[src/rtl/mips32_pkg.sv]
// Shared types and default widths for the MIPS32 unified-memory arbiter.
package mips32_pkg;

   localparam int unsigned ADDR_W_DEF     = 10;
   localparam int unsigned DATA_W_DEF     = 32;
   localparam int unsigned STARVE_MAX_DEF = 4;

   // Type of access issued to memory in the previous cycle
   typedef enum logic [1:0] {
      IDLE = 2'd0,
      I_RD = 2'd1,
      D_RD = 2'd2,
      D_WR = 2'd3
   } arb_state_e;

   // Map this cycle's grant onto the access type it issues
   function automatic arb_state_e issue_state(input logic gnt_i,
                                              input logic gnt_d,
                                              input logic we);
      arb_state_e s;
      s = IDLE;
      if (gnt_i)      s = I_RD;
      else if (gnt_d) s = we ? D_WR : D_RD;
      return s;
   endfunction

endpackage

[src/rtl/mips32_arb_starve_cnt.sv]
// Fetch starvation counter: counts consecutive denied fetch cycles,
// saturating at STARVE_MAX, cleared whenever fetch is granted.
module mips32_arb_starve_cnt
   import mips32_pkg::*;
#(
   parameter int unsigned STARVE_MAX = STARVE_MAX_DEF
) (
   input  logic clk1,
   input  logic rst_n,
   input  logic i_fetch_req,
   input  logic i_fetch_gnt,
   output logic o_starved_c
);

   localparam int unsigned CNT_W = $clog2(STARVE_MAX + 1);

   logic [CNT_W-1:0] r_cnt;

   // Count denials, saturate at the limit, restart on a fetch grant
   always_ff @(posedge clk1) begin
      if (!rst_n) begin
         r_cnt <= '0;
      end else if (i_fetch_gnt) begin
         r_cnt <= '0;
      end else if (i_fetch_req && (r_cnt != CNT_W'(STARVE_MAX))) begin
         r_cnt <= r_cnt + CNT_W'(1);
      end
   end

   assign o_starved_c = (r_cnt == CNT_W'(STARVE_MAX));

endmodule

[src/rtl/mips32_mem_arb.sv]
// Fetch/data arbiter in front of a single-ported unified memory.
// Data port wins by default; build with MIPS32_ARB_FAIRNESS_EN to let a
// starved fetch win once it has been denied STARVE_MAX cycles in a row.
module mips32_mem_arb
   import mips32_pkg::*;
#(
   parameter int unsigned ADDR_W     = ADDR_W_DEF,
   parameter int unsigned DATA_W     = DATA_W_DEF,
   parameter int unsigned STARVE_MAX = STARVE_MAX_DEF
) (
   input  logic              clk1,
   input  logic              rst_n,
   // fetch port
   input  logic              i_req,
   input  logic [ADDR_W-1:0] i_addr,
   output logic              i_gnt,
   output logic              i_rvalid,
   output logic [DATA_W-1:0] i_rdata,
   // data port
   input  logic              d_req,
   input  logic              d_we,
   input  logic [ADDR_W-1:0] d_addr,
   input  logic [DATA_W-1:0] d_wdata,
   output logic              d_gnt,
   output logic              d_rvalid,
   output logic [DATA_W-1:0] d_rdata,
   // memory port
   output logic              mem_en,
   output logic              mem_we,
   output logic [ADDR_W-1:0] mem_addr,
   output logic [DATA_W-1:0] mem_wdata,
   input  logic [DATA_W-1:0] mem_rdata,
   // pipeline stall
   output logic              stall_if
);

   arb_state_e        r_state;
   arb_state_e        w_state_nxt;
   logic              w_starved;
   logic              w_i_gnt;
   logic              w_d_gnt;
   logic              w_mem_en;
   logic              w_mem_we;
   logic [ADDR_W-1:0] w_mem_addr;
   logic [DATA_W-1:0] w_mem_wdata;
   logic              w_i_rvalid;
   logic              w_d_rvalid;
   logic [DATA_W-1:0] r_i_rdata;
   logic [DATA_W-1:0] r_d_rdata;

   if (STARVE_MAX < 1) begin : g_cfg_chk
      $error("mips32_mem_arb: STARVE_MAX must be at least 1");
   end

`ifdef MIPS32_ARB_FAIRNESS_EN
   mips32_arb_starve_cnt #(
      .STARVE_MAX (STARVE_MAX)
   ) u_starve_cnt (
      .clk1        (clk1),
      .rst_n       (rst_n),
      .i_fetch_req (i_req),
      .i_fetch_gnt (w_i_gnt),
      .o_starved_c (w_starved)
   );
`else
   assign w_starved = 1'b0;
`endif

   // Last-issue state register; reset discards any read in flight
   always_ff @(posedge clk1) begin
      if (!rst_n) r_state <= IDLE;
      else        r_state <= w_state_nxt;
   end

   // Arbitration, memory command and next state for this cycle
   always_comb begin
      w_i_gnt     = 1'b0;
      w_d_gnt     = 1'b0;
      w_mem_en    = 1'b0;
      w_mem_we    = 1'b0;
      w_mem_addr  = '0;
      w_mem_wdata = '0;
      w_state_nxt = IDLE;
      if (rst_n) begin
         if (i_req && (!d_req || w_starved)) begin
            w_i_gnt    = 1'b1;
            w_mem_en   = 1'b1;
            w_mem_addr = i_addr;
         end else if (d_req) begin
            w_d_gnt     = 1'b1;
            w_mem_en    = 1'b1;
            w_mem_we    = d_we;
            w_mem_addr  = d_addr;
            w_mem_wdata = d_wdata;
         end
         w_state_nxt = issue_state(w_i_gnt, w_d_gnt, d_we);
      end
   end

   // Read data is returned in the cycle after issue; masked during reset
   assign w_i_rvalid = rst_n && (r_state == I_RD);
   assign w_d_rvalid = rst_n && (r_state == D_RD);

   // Keep the last delivered word of each port for the idle cycles
   always_ff @(posedge clk1) begin
      if (!rst_n) begin
         r_i_rdata <= '0;
         r_d_rdata <= '0;
      end else begin
         if (w_i_rvalid) r_i_rdata <= mem_rdata;
         if (w_d_rvalid) r_d_rdata <= mem_rdata;
      end
   end

   assign i_gnt     = w_i_gnt;
   assign d_gnt     = w_d_gnt;
   assign mem_en    = w_mem_en;
   assign mem_we    = w_mem_we;
   assign mem_addr  = w_mem_addr;
   assign mem_wdata = w_mem_wdata;
   assign stall_if  = rst_n && i_req && !w_i_gnt;
   assign i_rvalid  = w_i_rvalid;
   assign d_rvalid  = w_d_rvalid;
   assign i_rdata   = w_i_rvalid ? mem_rdata : r_i_rdata;
   assign d_rdata   = w_d_rvalid ? mem_rdata : r_d_rdata;

endmodule
[config.mk]
export PLATFORM = ihp-sg13g2
export DESIGN_NAME = mips32_mem_arb
export DESIGN_NICKNAME = d
export VERILOG_FILES = /design/src/rtl/mips32_pkg.sv /design/src/rtl/mips32_arb_starve_cnt.sv /design/src/rtl/mips32_mem_arb.sv
export SDC_FILE = /design/constraint.sdc
export NUM_CORES = 1
export LEC_CHECK = 0
export BUFFER_PORTS_ARGS = -buffer_cell sg13g2_buf_1
export CAP_MARGIN = 5
export CORE_MARGIN = 20
export CORE_UTILIZATION = 30
export DETAILED_ROUTE_END_ITERATION = 6
export GPL_TIMING_DRIVEN = 0
export PLACE_DENSITY_LB_ADDON = 0.3
export SYNTH_ARGS = -nofsm -noshare
export SYNTH_HDL_FRONTEND = slang
export SYNTH_SLANG_ARGS = --single-unit
[constraint.sdc]
create_clock -name clk1 -period 2.53 [get_ports clk1]
set_input_delay 0.253 -clock clk1 [delete_from_list [all_inputs] [get_ports clk1]]
set_output_delay 0.253 -clock clk1 [all_outputs]
set_load 0.02 [all_outputs]
==> results.py, run 1 <==
metrics = {
    "status": {
        "outcome": "finished, violations left",
        "violations": "fanout limit",
    },
    "critical_path": {
        "rr_worst_depth": 6,
        "worst-path-max-fanout": 8,
        "r2r-start": "r_state[0]",
        "cp.required_ns": 2.28,
        "critical_path.endpoint_type": "primary output",
        "r2r_setup_slack_ns": 1.37,
        "worst_r2r_endpoint": "r_d_rdata[20]",
        "crit_arrival_ns": 1.48,
        "path_class": "reg -> out",
        "start_kind": "flip-flop",
    },
    "sta": {
        "finalMaxSlewViolations": 0,
        "drv_fanout": 1,
        "tightest_slew_ns": 0.2746,
        "setup-violations-final": 0,
        "slew_headroom": 0.8905,
        "hold_ws_ns": 0.1649,
        "rsz0062_at_grt": "no",
        "fmax_ghz": 0.5765,
        "setup_ws_ns": 0.7954,
        "hold_violations": 0,
        "tns_ns": 0,
        "period_share": 0.6856,
        "finalCriticalPeriod_ns": 1.735,
        "skew_ns": 0.003944,
    },
    "clock_tree": {
        "cts_buffers": 17,
        "cts_hold_buf": 0,
        "cts_tree": "done",
        "clockRootBuffer": "buf_8",
        "ctsResizeCount": 0,
        "htreeDepth": 4,
        "cts.sinks": 66,
        "clockBufferDepth": 2,
        "cts_setup_buffers": 0,
        "clock_latency_ns": 0.30,
        "path_clk_slew_ns": 0.03,
    },
    "flow_run": {
        "maxCapViolations": 0,
    },
    "floorplanning": {
        "initial_utilization": 0.3115,
        "die-area_sq_mm": 0.03861,
        "io_pins": 202,
        "core_area_sq_mm": 0.02359,
        "num_rows": 40,
        "tap_cells": 0,
        "die_w_microns": 196.5,
        "die_h_microns": 196.5,
    },
    "worst_hold_path": {
        "hold-path-cell-count": 3,
        "whs_endpoint": "r_state[0]",
        "hp-class": "in -> reg",
        "worstHoldStart": "d_we",
    },
    "synthesis": {
        "synth_comb_area_leader": "multiplexers",
        "synthSimpleGateAreaFrac": 0.1457,
        "yosysMostFrequentCell": "mux2_1",
        "synth_ff_type": "dfrbpq_1",
        "synth_compound_area_frac": 0.01723,
        "synthDistinctLibCells": 21,
        "syn_inst": 359,
        "yosysTopAreaCell": "dfrbpq_1",
        "syn_area_sq_mm": 0.007348,
        "synth_top_area_frac": 0.4400,
        "ys_ff_latch": 66,
        "synth_common_cells": "128 x mux2_1, 98 x and2_1, 66 x dfrbpq_1, 12 x nor2b_1, 10 x a22oi_1",
        "synth_area_leaders": "dfrbpq_1 44%, mux2_1 32%, and2_1 12%",
        "synth.area.mux_share": 0.3161,
        "synth-seq-area-share": 0.4400,
        "yosysWarnings": 1,
        "syn_area_per_cell_sq_um": 20.47,
        "synth_xor_area_frac": 0,
    },
    "route": {
        "post_drt_wl_per_cell_microns": 28.98,
        "routed_wl_microns": 19740,
        "drtIter0Drc": 116,
        "ant_nets": 0,
        "via_per_inst": 4.988,
        "drcViolationCount": 0,
        "via_count": 3397,
        "dr.pass1.iters": 4,
    },
    "power": {
        "power_w": 0.003260,
        "p_per_area_mw_per_mm2": 316.9,
        "vdd_ir_drop_max_mv": 4.150,
        "power.leakage_nw": 900.1,
    },
    "placed_design": {
        "pre_cts_ws_ns": 0.8009,
        "numPortBuffers": 199,
        "routabilityCongestion": 0.6823,
        "dp.cells": 648,
        "hpwl_microns": 16360,
    },
    "global_routing": {
        "antenna_found_initial": 0,
        "grt_pass1_vias": 3785,
        "grtUsageTotal": 0.06894,
        "grt_pass1_wl_microns": 29200,
        "gr-total-overflow": 0,
        "grt_start_max_net_pins": 17,
    },
    "cells_and_area": {
        "final_nets": 758,
        "drive_gt1_frac": 0.06461,
        "syn_to_final_growth_pct": 39.97,
        "fin_cells": 681,
        "n_antenna_cell": 0,
        "fillers": 1435,
    },
}
==> worst max-delay path by stage <==
stage                     startpoint          end  slack [ns]  cells after the start
final                     r_state[0]   i_rdata[4]        0.80                      8
after global routing      r_state[0]   i_rdata[2]        0.68                      8
after CTS                 r_state[0]   i_rdata[2]        0.75                      8
after detailed placement       rst_n  d_rdata[19]        0.80                      8
after global placement         rst_n  d_rdata[13]        1.31                      6
after floorplan                rst_n  d_rdata[10]        1.48                      5
==> logic make-up after synthesis <==
logic type,Yosys count
buffers and inverters,35
AND/OR/NAND/NOR,117
multiplexers,128
AO/OA/AOI/OAI,12
other,1
flip-flops,66
==> worst max-delay path, stage by stage (launching register included) <==
cell and delay, ns:
dfrbpq_1 0.18, nor2b_2 0.12, buf_8 0.10, nand2_2 0.06
buf_8 0.12, buf_16 0.08, buf_1 0.20, mux2_1 0.20
buf_1 0.13
==> power breakdown <==
group | internal (W) | total (W) | switching, W
Sequential | 0.00147 | 0.00149 | 0.0000148
Clock | 0.000962 | 0.00137 | 0.000403
Combinational | 0.000202 | 0.000407 | 0.000205
Total | 0.00264 | 0.00326 | 0.000623
==> per-layer routing <==
metal | track usage | wire length (microns)
Metal2 | 0.1708 | 10610
Metal4 | 0 | 91
Metal3 | 0.1115 | 9032
Metal5 | 0 | 0
==> registers in the layout, indices dropped and copies added (netlist names) <==
signal     count
r_d_rdata     32
r_i_rdata     32
r_state        2
==> cell type report <==
cell class	instances	area [sq um]	share of cell area
Buffer	32	571.5	0.05557
Multi-Input combinational cell	257	3520	0.3422
Tie cell	66	479.0	0.04657
Timing Repair Buffer	226	1640	0.1595
Sequential cell	66	3233	0.3143
Clock inverter	14	76.20	0.007409
Inverter	3	16.33	0.001588
Clock buffer	17	749.3	0.07285
==> metrics by stage <==
step           cell area [sq um]    util
6_report                   10290  0.4361
5_1_grt                    10290  0.4361
4_1_cts                    10270  0.4355
3_5_place_dp                9446  0.4005
3_3_place_gp                9264  0.3928
2_1_floorplan               7820       -
==> placed cells by master (no fill, tap or decap), drive strengths merged <==
master and count:
buf 275, mux2 128, and2 98, dfrbpq 66, tiehi 66, inv 17, nor2b 13, a22oi 10
nand2 2, nand3b 1, nor2 1, and3 1, o21ai 1, nand2b 1, a21oi 1
Note: power is estimated with default switching activity, not from simulation.
==> run 2, diff against run 1 <==
==> constraint.sdc (replaced) <==
create_clock -name clk1 -period 1.6 [get_ports clk1]
set_input_delay 0.16 -clock clk1 [delete_from_list [all_inputs] [get_ports clk1]]
set_output_delay 0.16 -clock clk1 [all_outputs]
set_load 0.02 [all_outputs]
==> results.py, run 2 (same netlist as run 1, synthesis figures left out) <==
metrics = {
    "route": {
        "dr.pass1.iters": 4,
        "metal2Wirelength_microns": 10590,
        "via_count": 3400,
        "drtIter0Drc": 103,
        "via_per_inst": 4.993,
        "route.metal3.wl_microns": 9053,
        "ant_nets": 0,
        "wl_metal4_microns": 103,
        "drcViolationCount": 0,
        "routed_wl_microns": 19750,
        "post_drt_wl_per_cell_microns": 29.00,
    },
    "floorplanning": {
        "core_area_sq_mm": 0.02359,
        "die_h_microns": 196.5,
        "io_pins": 202,
        "tap_cells": 0,
        "die_w_microns": 196.5,
        "initial_utilization": 0.3115,
        "die-area_sq_mm": 0.03861,
        "num_rows": 40,
    },
    "flow_run": {
        "maxCapViolations": 0,
    },
    "cells_and_area": {
        "final_nets": 758,
        "n_antenna_cell": 0,
        "final_area_sq_mm": 0.01032,
        "syn_to_final_growth_pct": 40.47,
        "drive_gt1_frac": 0.08076,
        "reg_top3": "r_d_rdata x32, r_i_rdata x32, r_state x2",
        "final_cell_mix": "222 x buf_1, 128 x mux2_1, 98 x and2_1, 66 x dfrbpq_1, 66 x tiehi",
        "final_common_cell": "buf_1",
        "fin_cells": 681,
    },
    "sta": {
        "fmax_ghz": 0.6659,
        "hold_ws_ns": 0.07202,
        "hold_violations": 0,
        "period_share": 0.9386,
        "setup_ws_ns": 0.09821,
        "finalMaxSlewViolations": 0,
        "finalCriticalPeriod_ns": 1.502,
        "skew_ns": 0.003944,
        "drv_fanout": 1,
        "setup-violations-final": 0,
        "tightest_slew_ns": 0.2702,
        "slew_headroom": 0.8922,
    },
    "clock_tree": {
        "cts_hold_buf": 0,
        "cts_buffers": 17,
        "cts_tree": "done",
        "cts_setup_buffers": 0,
        "cts.sinks": 66,
        "clock_latency_ns": 0.30,
        "htreeDepth": 4,
        "clockBufferDepth": 2,
        "clockRootBuffer": "buf_8",
        "path_clk_slew_ns": 0.03,
    },
    "global_routing": {
        "grt_pass1_wl_microns": 29190,
        "antenna_found_initial": 0,
        "grt_pass1_vias": 3786,
        "gr-total-overflow": 0,
        "grt_start_max_net_pins": 17,
        "grtUsageTotal": 0.06892,
    },
    "placed_design": {
        "dpl_cell_area_sq_mm": 0.009446,
        "dp.cells": 648,
        "hpwl_microns": 16360,
        "pre_cts_ws_ns": 0.05689,
        "numPortBuffers": 199,
        "routabilityCongestion": 0.6823,
    },
    "critical_path": {
        "cp_top_family": "buffers and inverters",
        "path_buf_inv": 5,
        "crit_slowest_cell": "dfrbpq_1",
        "cp.required_ns": 1.44,
        "critPathMostFrequentCell": "buf_8",
        "start_kind": "flip-flop",
        "worst_r2r_endpoint": "r_d_rdata[20]",
        "worstSetupStartpoint": "r_state[0]",
        "rr_worst_depth": 6,
        "crit_arrival_ns": 1.34,
        "r2r_setup_slack_ns": 0.44,
        "r2r-start": "r_state[0]",
        "cp_num_cells": 8,
        "endpoint": "i_rdata[3]",
        "worst-path-max-fanout": 8,
        "path_cells": "nor2b_2, buf_8, nand2_2, buf_8, buf_16, buf_4, mux2_1, buf_1",
        "max_stage_delay_ns": 0.18,
        "critical_path.endpoint_type": "primary output",
        "path_class": "reg -> out",
    },
    "power": {
        "power.leakage_nw": 898.9,
        "vdd_ir_drop_max_mv": 11.33,
        "p_per_area_mw_per_mm2": 499.9,
    },
    "status": {
        "violations": "fanout limit",
        "outcome": "finished, violations left",
    },
    "worst_hold_path": {
        "hp-class": "in -> reg",
    },
}
run 2: cell count changes in the layout (fill, tap and decap cells not counted):
cell	change
buf_4	+3
buf_2	+8
buf_1	-11
run 2: how the worst min path moves through the flow:
stage	from	to	slack, ns	cells after the start
4_1_cts	d_we	r_state[0]	0.06	3
3_3_place_gp	r_i_rdata[31]	r_i_rdata[31]	0.38	2
2_1_floorplan	d_we	r_state[0]	0.29	2
6_report	d_we	r_state[0]	0.07	3
5_1_grt	d_we	r_state[0]	0.08	3
3_5_place_dp	d_we	r_state[0]	0.38	3
run 2: stage by stage:
step                   TNS, ns  total power [W]    util
floorplan                    0         0.002792       -
global placement             0         0.002993  0.3928
detailed placement           0         0.003021  0.4005
CTS                          0         0.005219  0.4359
global route        -0.0004226         0.005344  0.4376
finish                       0         0.005160  0.4376
run 2: area by class of cell:
class,instances,area [sq um]
fillers,1433,13270
plain buffers,32,571.5
clock buffers,17,749.3
tie cells,66,479.0
flip-flops and latches,66,3233
multi-input cells,257,3520
clock inverters,14,76.20
repair buffers,226,1677
inverters,3,16.33
run 2: power by group:
part           switching [W]  internal, W
logic               0.000325     0.000323
clock network       0.000638      0.00152
registers          0.0000235      0.00233
run 2: repair_timing:
action	4_1_cts	5_1_grt
hold endpoints to repair	0	0
endpoints found under the setup margin	32	30
gates resized for setup	6	8
run 2: tightest hold or removal path, delay by kind of cell:
family | cells | cell delay (ns)
AND/OR/NAND/NOR | 1 | 0.03
AO/OA/AOI/OAI | 1 | 0.08
buffers and inverters | 1 | 0.06
run 2: layer usage:
metal   share of wire  up-vias  global-route usage
Metal4         0.0052        0                   0
Metal5              0        -                   0
Metal2           0.54     1529              0.1708
Metal3           0.46       32              0.1114
Metal1              -     1839                   -
